--- src/rtl/pred_update_sched_if.sv ---
// Commit-side retire slots in, predictor update port and statistics out.
// The master drives the two commit slots; the slave is the update scheduler.
interface pred_update_sched_if;
  logic        cmt_valid_0;
  logic [31:0] cmt_pc_0;
  logic [2:0]  cmt_type_0;
  logic        cmt_cond_0;
  logic        cmt_taken_0;
  logic        cmt_mispred_0;
  logic [31:0] cmt_target_0;
  logic        cmt_valid_1;
  logic [31:0] cmt_pc_1;
  logic [2:0]  cmt_type_1;
  logic        cmt_cond_1;
  logic        cmt_taken_1;
  logic        cmt_mispred_1;
  logic [31:0] cmt_target_1;
  logic        cmt_ready;
  logic        update_orien_en;
  logic [31:0] retire_pc;
  logic        right_orien;
  logic        branch_mistaken;
  logic [31:0] wrong_pc;
  logic [31:0] right_target;
  logic [2:0]  ins_type_w;
  logic [31:0] cnt_branch;
  logic [31:0] cnt_mispred;

  modport master (
    output cmt_valid_0, cmt_pc_0, cmt_type_0, cmt_cond_0, cmt_taken_0, cmt_mispred_0, cmt_target_0,
    output cmt_valid_1, cmt_pc_1, cmt_type_1, cmt_cond_1, cmt_taken_1, cmt_mispred_1, cmt_target_1,
    input  cmt_ready,
    input  update_orien_en, retire_pc, right_orien,
    input  branch_mistaken, wrong_pc, right_target, ins_type_w,
    input  cnt_branch, cnt_mispred
  );

  modport slave (
    input  cmt_valid_0, cmt_pc_0, cmt_type_0, cmt_cond_0, cmt_taken_0, cmt_mispred_0, cmt_target_0,
    input  cmt_valid_1, cmt_pc_1, cmt_type_1, cmt_cond_1, cmt_taken_1, cmt_mispred_1, cmt_target_1,
    output cmt_ready,
    output update_orien_en, retire_pc, right_orien,
    output branch_mistaken, wrong_pc, right_target, ins_type_w,
    output cnt_branch, cnt_mispred
  );
endinterface

--- src/rtl/pred_update_sched.sv ---
// Buffers up to two retiring branches per cycle and drains one per cycle to the predictor; an entry
// is presented the cycle after enqueue. cmt_ready drops once fewer than two free slots remain.
module pred_update_sched #(
  parameter int DEPTH = 8
) (
  input  logic               clk,
  input  logic               reset,
  pred_update_sched_if.slave bus
);
  localparam int PTRW = $clog2(DEPTH);
  localparam logic [PTRW:0] READY_MAX = (PTRW + 1)'(DEPTH - 2);

  typedef struct packed {
    logic [31:0] pc;
    logic [31:0] target;
    logic [2:0]  typ;
    logic        cond;
    logic        taken;
    logic        mispred;
  } entry_t;

  function automatic logic wants_update(input logic [2:0] typ, input logic cond, input logic mispred);
    return (typ != 3'b000) || cond || mispred;
  endfunction

  entry_t ram [DEPTH];

  logic [PTRW-1:0] rd_ptr_q, rd_ptr_d;
  logic [PTRW-1:0] wr_ptr_q, wr_ptr_d;
  logic [PTRW:0]   count_q, count_d;
  logic [31:0]     cnt_branch_q, cnt_branch_d;
  logic [31:0]     cnt_mispred_q, cnt_mispred_d;

  entry_t          slot0_dat, slot1_dat, head_dat, out_dat;
  logic            ready, wr0, wr1, deq;
  logic [1:0]      enq_n;
  logic [PTRW-1:0] wr1_idx;

  always_comb begin
    slot0_dat = '{pc: bus.cmt_pc_0, target: bus.cmt_target_0, typ: bus.cmt_type_0,
                  cond: bus.cmt_cond_0, taken: bus.cmt_taken_0, mispred: bus.cmt_mispred_0};
    slot1_dat = '{pc: bus.cmt_pc_1, target: bus.cmt_target_1, typ: bus.cmt_type_1,
                  cond: bus.cmt_cond_1, taken: bus.cmt_taken_1, mispred: bus.cmt_mispred_1};

    // Ready looks only at registered occupancy so commit never sees a combinational path.
    ready   = (count_q <= READY_MAX);
    wr0     = bus.cmt_valid_0 && ready && wants_update(bus.cmt_type_0, bus.cmt_cond_0, bus.cmt_mispred_0);
    wr1     = bus.cmt_valid_1 && ready && wants_update(bus.cmt_type_1, bus.cmt_cond_1, bus.cmt_mispred_1);
    enq_n   = {1'b0, wr0} + {1'b0, wr1};
    wr1_idx = wr_ptr_q + PTRW'(wr0);

    deq      = (count_q != '0);
    head_dat = ram[rd_ptr_q];
    out_dat  = deq ? head_dat : '0;

    rd_ptr_d = rd_ptr_q + PTRW'(deq);
    wr_ptr_d = wr_ptr_q + PTRW'(enq_n);
    count_d  = count_q + (PTRW + 1)'(enq_n) - (PTRW + 1)'(deq);

    cnt_branch_d  = cnt_branch_q + {31'd0, deq && ((head_dat.typ != 3'b000) || head_dat.cond)};
    cnt_mispred_d = cnt_mispred_q + {31'd0, deq && head_dat.mispred};
  end

  // Payload storage carries no reset; pointers alone define what is valid.
  always_ff @(posedge clk) begin
    if (wr0) ram[wr_ptr_q] <= slot0_dat;
    if (wr1) ram[wr1_idx]  <= slot1_dat;
  end

  always_ff @(posedge clk) begin
    if (reset) begin
      rd_ptr_q      <= '0;
      wr_ptr_q      <= '0;
      count_q       <= '0;
      cnt_branch_q  <= '0;
      cnt_mispred_q <= '0;
    end else begin
      assert (int'(count_q) + int'(enq_n) - int'(deq) <= DEPTH);
      rd_ptr_q      <= rd_ptr_d;
      wr_ptr_q      <= wr_ptr_d;
      count_q       <= count_d;
      cnt_branch_q  <= cnt_branch_d;
      cnt_mispred_q <= cnt_mispred_d;
    end
  end

  assign bus.cmt_ready       = ready;
  assign bus.update_orien_en = deq && out_dat.cond;
  assign bus.retire_pc       = out_dat.pc;
  assign bus.right_orien     = out_dat.taken;
  assign bus.branch_mistaken = deq && out_dat.mispred;
  assign bus.wrong_pc        = out_dat.pc;
  assign bus.right_target    = out_dat.target;
  assign bus.ins_type_w      = out_dat.typ;
  assign bus.cnt_branch      = cnt_branch_q;
  assign bus.cnt_mispred     = cnt_mispred_q;
endmodule
--- src/flat_wrapper.sv ---
// flat-port wrapper written by rule: the top's interface ports become plain ports
module pred_update_sched_flat 
#(
  parameter int DEPTH = 8
)
  (clk, reset, bus_cmt_valid_0, bus_cmt_pc_0, bus_cmt_type_0, bus_cmt_cond_0, bus_cmt_taken_0, bus_cmt_mispred_0, bus_cmt_target_0, bus_cmt_valid_1, bus_cmt_pc_1, bus_cmt_type_1, bus_cmt_cond_1, bus_cmt_taken_1, bus_cmt_mispred_1, bus_cmt_target_1, bus_cmt_ready, bus_update_orien_en, bus_retire_pc, bus_right_orien, bus_branch_mistaken, bus_wrong_pc, bus_right_target, bus_ins_type_w, bus_cnt_branch, bus_cnt_mispred);
  pred_update_sched_if bus_i ();
  input  logic clk;
  input  logic reset;
  input wire logic [$bits(bus_i.cmt_valid_0)-1:0] bus_cmt_valid_0;
  input wire logic [$bits(bus_i.cmt_pc_0)-1:0] bus_cmt_pc_0;
  input wire logic [$bits(bus_i.cmt_type_0)-1:0] bus_cmt_type_0;
  input wire logic [$bits(bus_i.cmt_cond_0)-1:0] bus_cmt_cond_0;
  input wire logic [$bits(bus_i.cmt_taken_0)-1:0] bus_cmt_taken_0;
  input wire logic [$bits(bus_i.cmt_mispred_0)-1:0] bus_cmt_mispred_0;
  input wire logic [$bits(bus_i.cmt_target_0)-1:0] bus_cmt_target_0;
  input wire logic [$bits(bus_i.cmt_valid_1)-1:0] bus_cmt_valid_1;
  input wire logic [$bits(bus_i.cmt_pc_1)-1:0] bus_cmt_pc_1;
  input wire logic [$bits(bus_i.cmt_type_1)-1:0] bus_cmt_type_1;
  input wire logic [$bits(bus_i.cmt_cond_1)-1:0] bus_cmt_cond_1;
  input wire logic [$bits(bus_i.cmt_taken_1)-1:0] bus_cmt_taken_1;
  input wire logic [$bits(bus_i.cmt_mispred_1)-1:0] bus_cmt_mispred_1;
  input wire logic [$bits(bus_i.cmt_target_1)-1:0] bus_cmt_target_1;
  output wire logic [$bits(bus_i.cmt_ready)-1:0] bus_cmt_ready;
  output wire logic [$bits(bus_i.update_orien_en)-1:0] bus_update_orien_en;
  output wire logic [$bits(bus_i.retire_pc)-1:0] bus_retire_pc;
  output wire logic [$bits(bus_i.right_orien)-1:0] bus_right_orien;
  output wire logic [$bits(bus_i.branch_mistaken)-1:0] bus_branch_mistaken;
  output wire logic [$bits(bus_i.wrong_pc)-1:0] bus_wrong_pc;
  output wire logic [$bits(bus_i.right_target)-1:0] bus_right_target;
  output wire logic [$bits(bus_i.ins_type_w)-1:0] bus_ins_type_w;
  output wire logic [$bits(bus_i.cnt_branch)-1:0] bus_cnt_branch;
  output wire logic [$bits(bus_i.cnt_mispred)-1:0] bus_cnt_mispred;
  assign bus_i.cmt_valid_0 = bus_cmt_valid_0;
  assign bus_i.cmt_pc_0 = bus_cmt_pc_0;
  assign bus_i.cmt_type_0 = bus_cmt_type_0;
  assign bus_i.cmt_cond_0 = bus_cmt_cond_0;
  assign bus_i.cmt_taken_0 = bus_cmt_taken_0;
  assign bus_i.cmt_mispred_0 = bus_cmt_mispred_0;
  assign bus_i.cmt_target_0 = bus_cmt_target_0;
  assign bus_i.cmt_valid_1 = bus_cmt_valid_1;
  assign bus_i.cmt_pc_1 = bus_cmt_pc_1;
  assign bus_i.cmt_type_1 = bus_cmt_type_1;
  assign bus_i.cmt_cond_1 = bus_cmt_cond_1;
  assign bus_i.cmt_taken_1 = bus_cmt_taken_1;
  assign bus_i.cmt_mispred_1 = bus_cmt_mispred_1;
  assign bus_i.cmt_target_1 = bus_cmt_target_1;
  assign bus_cmt_ready = bus_i.cmt_ready;
  assign bus_update_orien_en = bus_i.update_orien_en;
  assign bus_retire_pc = bus_i.retire_pc;
  assign bus_right_orien = bus_i.right_orien;
  assign bus_branch_mistaken = bus_i.branch_mistaken;
  assign bus_wrong_pc = bus_i.wrong_pc;
  assign bus_right_target = bus_i.right_target;
  assign bus_ins_type_w = bus_i.ins_type_w;
  assign bus_cnt_branch = bus_i.cnt_branch;
  assign bus_cnt_mispred = bus_i.cnt_mispred;
  pred_update_sched #(.DEPTH(DEPTH)) u_core (.clk(clk), .reset(reset), .bus(bus_i));
endmodule
--- config.mk ---
export PLATFORM = asap7
export DESIGN_NAME = pred_update_sched_flat
export DESIGN_NICKNAME = d
export VERILOG_FILES = /design/src/rtl/pred_update_sched_if.sv /design/src/rtl/pred_update_sched.sv /design/src/flat_wrapper.sv
export SDC_FILE = /design/constraint.sdc
export NUM_CORES = 1
export LEC_CHECK = 0
export BUFFER_PORTS_ARGS = -buffer_cell BUFx4_ASAP7_75t_R
export CAP_MARGIN = 20
export CORE_ASPECT_RATIO = 0.8
export CORE_MARGIN = 2.5
export CORE_UTILIZATION = 40
export CORNER = BC
export DETAILED_ROUTE_END_ITERATION = 10
export PLACE_DENSITY = 0.7
export REMOVE_ABC_BUFFERS = 1
export SLEW_MARGIN = 20
export SYNTH_ARGS = -nofsm -noshare
export SYNTH_HDL_FRONTEND = slang
export SYNTH_SLANG_ARGS = --single-unit
--- constraint.sdc ---
# times in ps, capacitances in fF
create_clock -name clk -period 380 [get_ports clk]
set_clock_uncertainty 15 [all_clocks]
set_input_delay 38 -clock clk [delete_from_list [all_inputs] [get_ports clk]]
set_output_delay 38 -clock clk [all_outputs]
set_load 2 [all_outputs]
==> impl_summary.md, run 1 <==
Detailed routing
The final routed DRC violation total is 0. For this block, the initial DRC count from the detailed router was 1573. The vias per cell is 9.14. The final routed wirelength across all metal layers is 14200 µm. After detailed routing, the average wire length per cell comes to 3.35 µm. The number of optimization iterations in the first detailed-route pass is 5.

The routed layout has approximately 39000 vias. The remaining number of nets flagged by the antenna check after routing is 0.

Worst setup path
The kind of capture point of the worst setup path is an output pin. At the worst endpoint, the arrival time is 372 ps. The critical path goes through BUFx6f, BUFx12f, OA211x2, OR3x1, AND3x1, BUFx4. The instance count on the critical path is 6.

The largest fanout on the critical path is 94. The number of cells on the worst reg-to-reg path is 8. The slowest stage of the critical path is the OA211x2_ASAP7_75t_R cell.

On the worst path, the slowest cell contributes a delay of 61 ps. The worst setup path category is reg2out. The element type at the critical path start is a flip-flop. Grouping stages by cell kind, the critical path spends the most delay in buffers and inverters. The required time reported for the critical path endpoint is between 300 and 400 ps. The critical path contains buffers and inverters numbering 3 combined.

Synth
The synthesized netlist devotes about 29% of its cell area to compound gates. The Yosys warning count is 1. The average instance in the mapped netlist occupies 0.134 µm². Summing the sequential cell areas from Yosys gives 40.5% of the chip area. Counting flops and latches in the post-synthesis netlist gives between 600 and 700. Counting every instance in the synthesized netlist gives 3403. In this run the biggest area consumer among cell types represents 40.5% of the synthesized area. In the post-synthesis netlist, the cell with the most instances is DFFHQNx1_ASAP7_75t_R. After synthesis, the cell types taking the most area are DFFHQNx1_ASAP7_75t_R (40%), AO222x2_ASAP7_75t_R (13%), OA211x2_ASAP7_75t_R (9.2%). The simple-gate portion of the synthesized area is 19.0%.

The synthesized netlist devotes 0.670% of its cell area to XOR and XNOR gates. The mapped netlist covers 457 µm². Of all flip-flops after synthesis, the portion carrying an async set or reset was 0%. Summed over all instances, the cell type with the most area after synthesis is DFFHQNx1_ASAP7_75t_R. After synthesis, the largest family of logic cells by area is compound AO/OA/AOI/OAI gates.

In the synthesized netlist the dominant register cell turns out to be DFFHQNx1_ASAP7_75t_R. The netlist uses 38 different library cells. Summing the areas of all fa, ha and maj instances in the mapped netlist gives 0.147% of the synthesized area.

The commonest cells after synthesis are DFFHQNx1_ASAP7_75t_R (634), INVx1_ASAP7_75t_R (500), BUFx2_ASAP7_75t_R (366).

CTS
Counting every sink on the clock net gives approximately 630. The clock tree synthesis step divided the H-tree into 2 levels. The clock root buffer master is BUFx8_ASAP7_75t_R.

TritonCTS created 35 clock buffers. TritonCTS built the clock tree. No sink is reached through more buffers than the 3 on the longest clock path. After clock tree synthesis, the clock-pin slew on the worst setup and hold paths is 17 ps.

The clock network latency to the later pin of the worst-skew pair is 75 ps.

Worst hold path
The class of the tightest hold or removal check is in2reg. The number of instances on the worst hold path is 4.

Power
The total chip power is 14.5 mW. The cell internal power dissipation is roughly 9.5 mW. Combinational logic burns 51.1% of the power. Registers are responsible for 35.3% of the overall power. The analysis attributes to cell leakage a power of 331 nW. In this run switching power makes up 34.5% of total power. The power density relative to cell area is 27200 nW/µm².

The worst vdd rail ir drop is between 8 and 9 mV. The switching power is between 5 and 6 mW. The clock network accounts for 13.6% of the total power.

GRT
The residual overflow from global routing is 0. The via count of the first global-routing pass was roughly 33000. The first global-routing pass estimated 20200 µm of wire. The maximum number of pins on one net before global-route repair is 95. The global router's overall resource usage is 10.6%.

Floorplanning
The die height is about 35 µm. 311 I/O pins were placed. The floorplan step defined a die boundary enclosing 1510 µm².

In this run the standard cell core region covers 1130 µm². The floorplan die width is 42.8 µm. The initial standard-cell utilization of the core is roughly two fifths. The floorplan has 111 rows.

Layout
The share of final-layout standard cells stronger than drive strength 1 is 45.0%. The net count of the finished layout is 4088. 0 antenna diodes ended up in the layout. With fillers left out, the area of the finished cells amounts to around 530 µm².

From synthesis to final layout, the design area changed by 16.7%.

Timing
Counting I/O delays and the setup requirement, the final critical path takes between 400 and 500 ps. Setup violations remaining at the end of the flow were counted as 37. The number of pins with negative max-slew slack in the final report is 0. Timing would allow up to 2.35 GHz. Setup repair after global routing could not meet its margin everywhere. For the pin with the worst max-slew slack, the measured transition is about 250 ps. After layout, the worst setup slack is -45.2 ps. The final hold violation count was 0. Measured against its own limit, the worst slew margin works out to a little over a fifth.

Dividing the final minimum period by the clock period gives 112%.

Flow run
Max-cap violations in this run came to 0.

Placed design
Summing all placed instances gives a cell area of ~480 µm². After legalization and detailed placement, the total HPWL measured 8180 µm. Buffers placed on the I/O ports in this run total a little over 300. The minimum setup slack after placement is approximately 31 ps.

The global placement routability congestion is 0.547.

Run status
The final reports fail on setup timing. The flow ran to the end, but the final reports show violations.
## power groups by stage
| stage | registers, mW | logic (mW) | clock network (mW) |
|---|---|---|---|
| after floorplan | 5.27 | 4.86 | 0 |
| after global placement | 5.22 | 6.82 | 0 |
| after detailed placement | 5.22 | 6.86 | 0 |
| after CTS | 5.11 | 7.26 | 1.97 |
| after global routing | 5.16 | 7.67 | 2.04 |
| final | 5.12 | 7.42 | 1.97 |
## stage by stage
stage          util, %  TNS [ps]  hold WS [ps]  cells
2_1_floorplan        -   -279106          18.2   3027
3_3_place_gp      42.5         0          24.0   3709
3_5_place_dp      42.5         0          25.3   3709
4_1_cts           46.9         0        0.0202   4241
5_1_grt           47.2      -614         0.642   4245
6_report          47.2      -918          3.34   4245
## layout make-up
type	instances	area (µm²)
clock buffer	47	13.0
fill	5362	597
sequential	634	185
tap	278	8.11
timing repair buffer	878	78.3
inverter	501	22.0
clock inverter	15	2.23
multi-input combinational	1892	224
## worst reg2reg max path, delay by kind of cell (launching register included)
kind | cells | stage delay [ps]
buf+inv | 3 | 70
fa+ha+maj | 1 | 29
simple gates | 2 | 78
compound gates | 2 | 107
flops | 1 | 57
## cell usage in the layout (no fill, tap or decap), types with 37 or more instances in the layout
cell type / n
INVx1_ASAP7_75t_R: 498
OR3x1_ASAP7_75t_R: 167
BUFx6f_ASAP7_75t_R: 47
AO221x1_ASAP7_75t_R: 140
OR4x1_ASAP7_75t_R: 152
AO222x2_ASAP7_75t_R: 350
AND3x1_ASAP7_75t_R: 98
BUFx2_ASAP7_75t_R: 463
AND2x2_ASAP7_75t_R: 37
BUFx3_ASAP7_75t_R: 50
NOR2x1_ASAP7_75t_R: 150
NAND2x1_ASAP7_75t_R: 284
BUFx4_ASAP7_75t_R: 303
OA211x2_ASAP7_75t_R: 361
DFFHQNx1_ASAP7_75t_R: 630
## registers in the layout, summed over array words and instances, names as in the netlist
register	count
u_core.bus.cnt_mispred	32
u_core.count_q	4
u_core.rd_ptr_q	3
u_core.bus.cnt_branch	32
u_core.ram	560
u_core.wr_ptr_q	3
## repair_timing
action | 4_1_cts | 5_1_grt
gates resized for setup | 5 | 59
hold buffers | 463 | 0
gates cloned | 0 | 1
setup endpoints to repair | 97 | 89
setup buffers | 7 | 3
pin swaps | 7 | 59
hold endpoints to repair | 567 | 0
## final timing paths
path / start / endpoint / slack [ps]
worst max register to register: u_core.count_q[3] / u_core.ram[5][6] / 19
worst min-delay path: bus_cmt_pc_0[24] / u_core.ram[3][62] / 3
worst max-delay path: u_core.rd_ptr_q[0] / bus_wrong_pc[24] / -45
worst min register to register: u_core.bus.cnt_branch[4] / u_core.bus.cnt_branch[4] / 26
## metal layers
layer / vias up / wire length, µm / global-route usage (%)
M4: 432 / 2160 / 3.14
M1: 13700 / - / -
M2: 20900 / 4770 / 24.3
M6: 2 / 14 / 0.0640
M5: 10 / 642 / 2.88
M7: - / 0 / 0
M3: 3725 / 6630 / 21.3
## logic make-up after synthesis
kind of cell             after synthesis
flip-flops                           634
AO/OA/AOI/OAI                        910
AND/OR/NAND/NOR                      959
XOR/XNOR                              19
buffers and inverters                877
adder cells (fa/ha/maj)                4
Power figures use the tool's default switching activity.
==> inputs of run 2 (changes only) <==
Settings changed: CELL_PAD_IN_SITES_DETAIL_PLACEMENT set to 0, CELL_PAD_IN_SITES_GLOBAL_PLACEMENT set to 1, CORE_ASPECT_RATIO 0.8 to 1.2, PLACE_DENSITY 0.7 to 0.81, SKIP_CTS_REPAIR_TIMING set to 1.
==> impl_summary.md, run 2 (synthesized netlist as in run 1, its figures left out) <==
Run status
Run status: finished, violations left (unchanged). Violated checks: setup timing (unchanged).

Worst setup path
The element type at the critical path start is a flip-flop (unchanged). The required time reported for the critical path endpoint was 327 ps (about the same). The slowest library cell on the worst path is DFFHQNx3_ASAP7_75t_R (was OA211x2_ASAP7_75t_R).

The longest individual stage delay on the worst path was 60 ps (was 61 ps). The arrival time at the worst endpoint is 350 ps (was 372 ps). CP cell instances: BUFx3, BUFx8, NAND2x1, OA211x2, OR3x1, AND3x1, BUFx4 (was BUFx6f, BUFx12f, OA211x2, OR3x1, AND3x1, BUFx4).

The buffering stage count on the worst path with inverters included is 3 (unchanged). The largest fanout on the critical path is 86 (was 94). The worst setup path category is reg2out (unchanged).

The kind of capture point of the worst setup path is an output pin (unchanged). The category of cells accounting for the largest share of critical-path delay was buffers and inverters (unchanged).

Placed design
The sum of net half-perimeters after detailed placement was 8350 µm (was 8180 µm). The count of buffers from port buffering is 310 (unchanged). The global placement routability congestion is 0.561 (was 0.547).

The instance area at placement came to 483 µm² (was 480 µm²).

Floorplanning
The die height is 42.0 µm (was 35.2 µm). The area of the core is 1130 µm² (about the same). The floorplan die width is 35.8 µm (was 42.8 µm). The number of placement rows came to 136 (was 111). The die area is 1510 µm² (about the same). The initial standard-cell utilization of the core came to 40.4% (about the same). The number of I/O pins came to 311 (unchanged).

GRT
The global-route wire length before repair came to 18500 µm (was 20200 µm). The via count of the first global-routing pass is 30000 (was 32700). The residual overflow from global routing is 0 (unchanged). The maximum number of pins on one net before global-route repair is 98 (was 95). The global router's overall resource usage is 9.67% (was 10.6%).

CTS
The clock sink total is 634 (unchanged). The maximum clock path buffer count is 3 (unchanged). The maximum level of the CTS H-tree is 2 (unchanged).

The post-CTS clock slew at the launch and capture registers of the worst setup and hold paths is 16 ps (was 17 ps). The clock root buffer master is BUFx8_ASAP7_75t_R (unchanged). The clock network latency to the later pin of the worst-skew pair is 75 ps (about the same). The clock tree from TritonCTS is done (unchanged). The number of buffers inserted during clock tree synthesis is 35 (unchanged).

Timing
The worst hold slack is 3.59 ps (was 3.34 ps). The number of pins with negative max-slew slack in the final report is 0 (unchanged). The highest attainable clock frequency was 2.48 GHz (was 2.35 GHz). The worst-case setup margin in the final layout is -23.2 ps (was -45.2 ps).

The final hold violation count is 0 (unchanged). Setup repair after global routing missed its margin: true (unchanged). The portion of the clock cycle consumed by the worst path in the final layout is 106% (was 112%). The transition at the pin with the smallest max-transition slack is 252 ps (was 251 ps). The worst relative slew slack is 21.3% (was 21.7%). The number of setup violations in the final report is 53 (was 37).

The time the final worst path needs with I/O delays and setup is 403 ps (was 425 ps).

Power
The leakage power is 335 nW (was 331 nW). The worst vdd rail ir drop is 8.07 mV (was 8.78 mV). The power density relative to cell area is 27000 nW/µm² (was 27200 nW/µm²).

Layout
The area growth from synthesis to layout is 17.8% (was 16.7%). Top library cells by usage in the layout, fill and taps aside: DFFHQNx1_ASAP7_75t_R (631), BUFx2_ASAP7_75t_R (503), INVx1_ASAP7_75t_R (498) (was DFFHQNx1_ASAP7_75t_R (630), INVx1_ASAP7_75t_R (498), BUFx2_ASAP7_75t_R (463)). The post-route core utilization is 47.6% (was 47.2%). The register bank with the most flops is u_core.ram (unchanged). The layout filler cell count is 5624 (was 5362).

The final net count was 4132 (was 4088). The flip-flop count of the largest register, all copies and words added is 560 (unchanged). The share of final-layout standard cells stronger than drive strength 1 is 45.5% (was 45.0%). The count of inserted antenna diode cells is 0 (unchanged).

The most common cell after layout, fill and taps aside is DFFHQNx1_ASAP7_75t_R (unchanged). The area of all placed cells without fillers is 538 µm² (was 533 µm²).

Detailed routing
The number of violations reported at the end of detailed-routing iteration 0 is 1574 (was 1573). The detailed-route via count was 38900 (was 38800). The final routed wirelength across all metal layers is 14300 µm (was 14200 µm). The vias per cell was 8.93 (was 9.14). The routed length per placed instance is 3.29 µm (was 3.35 µm).

The remaining number of nets flagged by the antenna check after routing is 0 (unchanged). The number of optimization iterations in the first detailed-route pass was 5 (unchanged). The final routed DRC violation total was 0 (unchanged).

Flow run
The max-cap check violation count is 0 (unchanged).

Worst hold path
The class of the tightest hold or removal check is in2reg (unchanged).
run 2: cell types whose count changed in the layout (fill, tap and decap cells not counted), moves of 9 or more:
cell                change
BUFx4_ASAP7_75t_R       +9
BUFx4f_ASAP7_75t_R      -9
BUFx3_ASAP7_75t_R       +9
BUFx2_ASAP7_75t_R      +40
BUFx6f_ASAP7_75t_R     -10
run 2: metal layers:
metal	vias to the layer above	routed length, µm	share of wire [%]	GRT usage [%]
M7	-	0	0	0
M6	0	1	0.0070	0
M5	4	304	2.1	1.33
M4	251	2570	18	3.51
M3	3778	6290	44	17.9
M2	21100	5140	36	24.5
M1	13800	-	-	-
run 2: power by group:
| part | internal [mW] | total (mW) | switching (mW) |
|---|---|---|---|
| logic | 4.09 | 7.51 | 3.42 |
| registers | 4.50 | 5.12 | 0.621 |
| clock network | 0.951 | 1.90 | 0.947 |
| total | 9.54 | 14.5 | 4.99 |
run 2: through the flow:
stage	std cells	TNS [ps]	worst slack [ps]	power, mW
2_1_floorplan	3027	-279106	-1213	10.1
3_3_place_gp	3778	0	32.9	12.0
3_5_place_dp	3778	0	32.8	12.1
4_1_cts	3839	-1789	-32.2	13.9
5_1_grt	4351	-717	-26.7	14.9
6_report	4351	-484	-23.2	14.5
run 2: final timing paths:
path                       startpoint                  endpoint  slack [ps]  cells after the start
min reg2reg  u_core.bus.cnt_branch[4]  u_core.bus.cnt_branch[4]          24                      1
max reg2reg         u_core.count_q[1]         u_core.ram[4][16]          19                     10
min                   bus_cmt_pc_0[2]         u_core.ram[3][40]           4                      4
max                u_core.rd_ptr_q[0]         bus_retire_pc[20]         -23                      7
run 2: cell type report:
cell class              count  area, µm²  area share [%]
multi-input cells        1892        224            41.6
flip-flops and latches    634        185            34.4
repair buffers            922       83.3            15.5
inverters                 501       22.0            4.09
clock buffers              52       12.8            2.38
well taps                 341       9.94            1.85
clock inverters             9       1.39           0.257
run 2: worst register-to-register path, stage delays in order (launching register included):
cell	delay (ps)
DFFHQNx1_ASAP7_75t_R	57
OA31x2_ASAP7_75t_R	34
NAND3x1_ASAP7_75t_R	11
INVx1_ASAP7_75t_R	31
BUFx3_ASAP7_75t_R	26
AND3x2_ASAP7_75t_R	22
OR3x2_ASAP7_75t_R	17
BUFx6f_ASAP7_75t_R	19
NOR2x1_ASAP7_75t_R	83
AO221x1_ASAP7_75t_R	26
BUFx2_ASAP7_75t_R	14
==> inputs of run 3 (changes only) <==
Settings changed: ABC_AREA set to 1, HOLD_SLACK_MARGIN set to 12.0, PLACE_DENSITY 0.81 to 0.82.
==> impl_summary.md, run 3 <==
Run status
Run status: finished, violations left (unchanged). Violated checks: setup timing (unchanged).

Timing
The number of pins with negative max-slew slack in the final report was 0 (unchanged). Setup repair after global routing missed its margin: true (unchanged). The worst hold slack was 14.4 ps (was 3.59 ps).

The time the final worst path needs with I/O delays and setup came to 417 ps (was 403 ps). The final hold violation count is 0 (unchanged). The portion of the clock cycle consumed by the worst path in the final layout is 110% (was 106%). The highest attainable clock frequency is 2.40 GHz (was 2.48 GHz). The worst-case setup margin in the final layout is -36.9 ps (was -23.2 ps). The number of setup violations in the final report is 20 (was 53). The worst relative slew slack is 42.2% (was 21.3%). The transition at the pin with the smallest max-transition slack came to 185 ps (was 252 ps).

Floorplanning
The floorplan die width is 38.4 µm (was 35.8 µm). The number of I/O pins is 311 (unchanged). The initial standard-cell utilization of the core is 40.5% (was 40.4%). The area of the core came to 1320 µm² (was 1130 µm²). The die area is 1730 µm² (was 1510 µm²). The die height was 45.1 µm (was 42.0 µm). The number of placement rows is 147 (was 136).

Detailed routing
The number of violations reported at the end of detailed-routing iteration 0 is 653 (was 1574). The remaining number of nets flagged by the antenna check after routing is 0 (unchanged). The final routed DRC violation total is 0 (unchanged). The detailed-route via count came to 43400 (was 38900). The vias per cell came to 7.63 (was 8.93). The final routed wirelength across all metal layers is 15400 µm (was 14300 µm). The routed length per placed instance is 2.71 µm (was 3.29 µm).

The number of optimization iterations in the first detailed-route pass is 4 (was 5).

Power
The power density relative to cell area was 25100 nW/µm² (was 27000 nW/µm²). The leakage power was 430 nW (was 335 nW). The worst vdd rail ir drop is 8.66 mV (was 8.07 mV).

Worst setup path
The required time reported for the critical path endpoint is 327 ps (about the same). The kind of capture point of the worst setup path is an output pin (unchanged). The largest fanout on the critical path was 60 (was 86).

The element type at the critical path start is a flip-flop (unchanged). The slowest library cell on the worst path is DFFHQNx3_ASAP7_75t_R (unchanged). The category of cells accounting for the largest share of critical-path delay is compound AO/OA/AOI/OAI gates (was buffers and inverters).

The minimum setup slack among reg-to-reg paths came to 32 ps (was 19 ps). The arrival time at the worst endpoint came to 364 ps (was 350 ps). CP cell instances: BUFx6f, BUFx12f, AO21x1, AO21x1, AO21x1, AOI21x1, BUFx4 (was BUFx3, BUFx8, NAND2x1, OA211x2, OR3x1, AND3x1, BUFx4). The worst setup path category is reg2out (unchanged).

Counting stages on the worst path, the most repeated cell is AO21x1_ASAP7_75t_R. The longest individual stage delay on the worst path is 65 ps (was 60 ps). The buffering stage count on the worst path with inverters included is 3 (unchanged).

GRT
The global-route wire length before repair was 21100 µm (was 18500 µm). The global router's overall resource usage is 9.70% (was 9.67%). The maximum number of pins on one net before global-route repair is 76 (was 98). The residual overflow from global routing is 0 (unchanged). The via count of the first global-routing pass is 34700 (was 30000).

Layout
The register bank with the most flops is u_core.ram (unchanged). The flip-flop count of the largest register, all copies and words added is 560 (unchanged). The most common cell after layout, fill and taps aside is BUFx2_ASAP7_75t_R (was DFFHQNx1_ASAP7_75t_R). The area growth from synthesis to layout is 20.3% (was 17.8%). The final net count is 5443 (was 4132).

The share of final-layout standard cells stronger than drive strength 1 came to 34.1% (was 45.5%). The count of inserted antenna diode cells is 0 (unchanged). The number of standard cells in the final layout excluding fillers was 5693 (was 4351).

Top library cells by usage in the layout, fill and taps aside: BUFx2_ASAP7_75t_R (883), AO21x1_ASAP7_75t_R (673), DFFHQNx1_ASAP7_75t_R (631) (was DFFHQNx1_ASAP7_75t_R (631), BUFx2_ASAP7_75t_R (503), INVx1_ASAP7_75t_R (498)).

Synth
The fraction of post-synthesis cell area in the top cell type by area is 34.5% (was 40.5%). The flip-flop and latch count after synthesis was 634 (unchanged). The most frequently used flop master after synthesis was DFFHQNx1_ASAP7_75t_R (unchanged).

The Yosys warning count is 1 (unchanged). The library cell with the highest instance count after synthesis is AO21x1_ASAP7_75t_R (was DFFHQNx1_ASAP7_75t_R). Top cells by instance count after synthesis: AO21x1_ASAP7_75t_R (676), DFFHQNx1_ASAP7_75t_R (634), INVx1_ASAP7_75t_R (466) (was DFFHQNx1_ASAP7_75t_R (634), INVx1_ASAP7_75t_R (500), BUFx2_ASAP7_75t_R (366)). The total standard cell area after synthesis is 535 µm² (was 457 µm²). Cell types with the largest area share after synthesis: DFFHQNx1_ASAP7_75t_R (35%), AO21x1_ASAP7_75t_R (11%), AOI21x1_ASAP7_75t_R (8.8%) (was DFFHQNx1_ASAP7_75t_R (40%), AO222x2_ASAP7_75t_R (13%), OA211x2_ASAP7_75t_R (9.2%)). The number of distinct library cells after synthesis is 36 (was 38).

The largest area contributor in the netlist is DFFHQNx1_ASAP7_75t_R (unchanged). The cell count after synthesis is 4380 (was 3403). The share of the yosys chip area belonging to registers was 34.5% (was 40.5%). The share of flip-flops with an asynchronous set or reset after synthesis was 0% (unchanged).

The per-instance average area after synthesis is 0.122 µm² (was 0.134 µm²).

Placed design
The number of instances in the placed design is 4733 (was 3778). The sum of net half-perimeters after detailed placement is 9520 µm (was 8350 µm). The global placement routability congestion came to 0.568 (was 0.561).

The minimum setup slack after placement was 44.9 ps (was 32.8 ps). The count of buffers from port buffering is 310 (unchanged).

Worst hold path
The class of the tightest hold or removal check is in2reg (unchanged).

CTS
The clock network latency to the later pin of the worst-skew pair is 77 ps (was 75 ps). The maximum level of the CTS H-tree is 2 (unchanged). The number of buffers inserted during clock tree synthesis came to 37 (was 35). The clock tree from TritonCTS is done (unchanged). The clock root buffer master is BUFx8_ASAP7_75t_R (unchanged). The clock sink total was 634 (unchanged). The maximum clock path buffer count is 3 (unchanged). The post-CTS clock slew at the launch and capture registers of the worst setup and hold paths is 15 ps (was 16 ps).

Flow run
The max-cap check violation count is 0 (unchanged).
==> run 3: routing by layer <==
layer	wire length, µm	part of all wire (%)	vias up	track usage, %
M5	258	1.7	4	1.25
M3	7370	48	2911	19.2
M1	-	-	16300	-
M7	0	0	-	0
M6	4	0.026	0	0
M4	2000	13	190	3.44
M2	5800	38	24000	23.2
==> run 3: cell type report <==
cell class	instances	area (µm²)
fillers	6554	678
clock inverters	13	1.79
flip-flops and latches	634	185
multi-input cells	2837	297
repair buffers	1312	113
clock buffers	54	14.9
well taps	368	10.7
inverters	475	21.1
==> run 3: cells by family after synthesis <==
logic type | Yosys count | share of synthesized area (%)
compound gates | 1758 | 36.1
simple gates | 1072 | 19.0
buf+inv | 909 | 10.1
fa+ha+maj | 2 | 0.0762
xor+xnor | 5 | 0.150
flops | 634 | 34.5
==> run 3: final timing paths <==
| kind | startpoint | to | cells past startpoint |
|---|---|---|---|
| max reg2reg | u_core.count_q[0] | u_core.ram[2][68] | 11 |
| max | u_core.rd_ptr_q[0] | bus_wrong_pc[6] | 7 |
| min reg2reg | u_core.ram[2][67] | u_core.ram[2][67] | 1 |
| min | bus_cmt_target_1[16] | u_core.ram[0][22] | 6 |
==> run 3: power by group <==
part	leakage [nW]	internal (mW)	switching (mW)
clock	16.0	1.14	0.997
sequential	99.2	4.69	0.826
combinational	315	4.10	4.38
total	430	9.93	6.21
==> run 3: worst min-delay path, stage by stage <==
cell and delay (ps):
BUFx2_ASAP7_75t_R 11, BUFx2_ASAP7_75t_R 13, BUFx4_ASAP7_75t_R 17, BUFx2_ASAP7_75t_R 23
AOI21x1_ASAP7_75t_R 11, OAI21x1_ASAP7_75t_R 5
==> run 3: stage by stage <==
| stage | cell area, µm² | total power [mW] | TNS, ps | utilization [%] |
|---|---|---|---|---|
| 2_1_floorplan | 502 | 11.6 | -347475 | - |
| 3_3_place_gp | 560 | 13.2 | 0 | 42.3 |
| 3_5_place_dp | 560 | 13.3 | 0 | 42.3 |
| 4_1_cts | 577 | 15.3 | -1764 | 43.6 |
| 5_1_grt | 644 | 16.6 | -594 | 48.7 |
| 6_report | 644 | 16.1 | -509 | 48.7 |
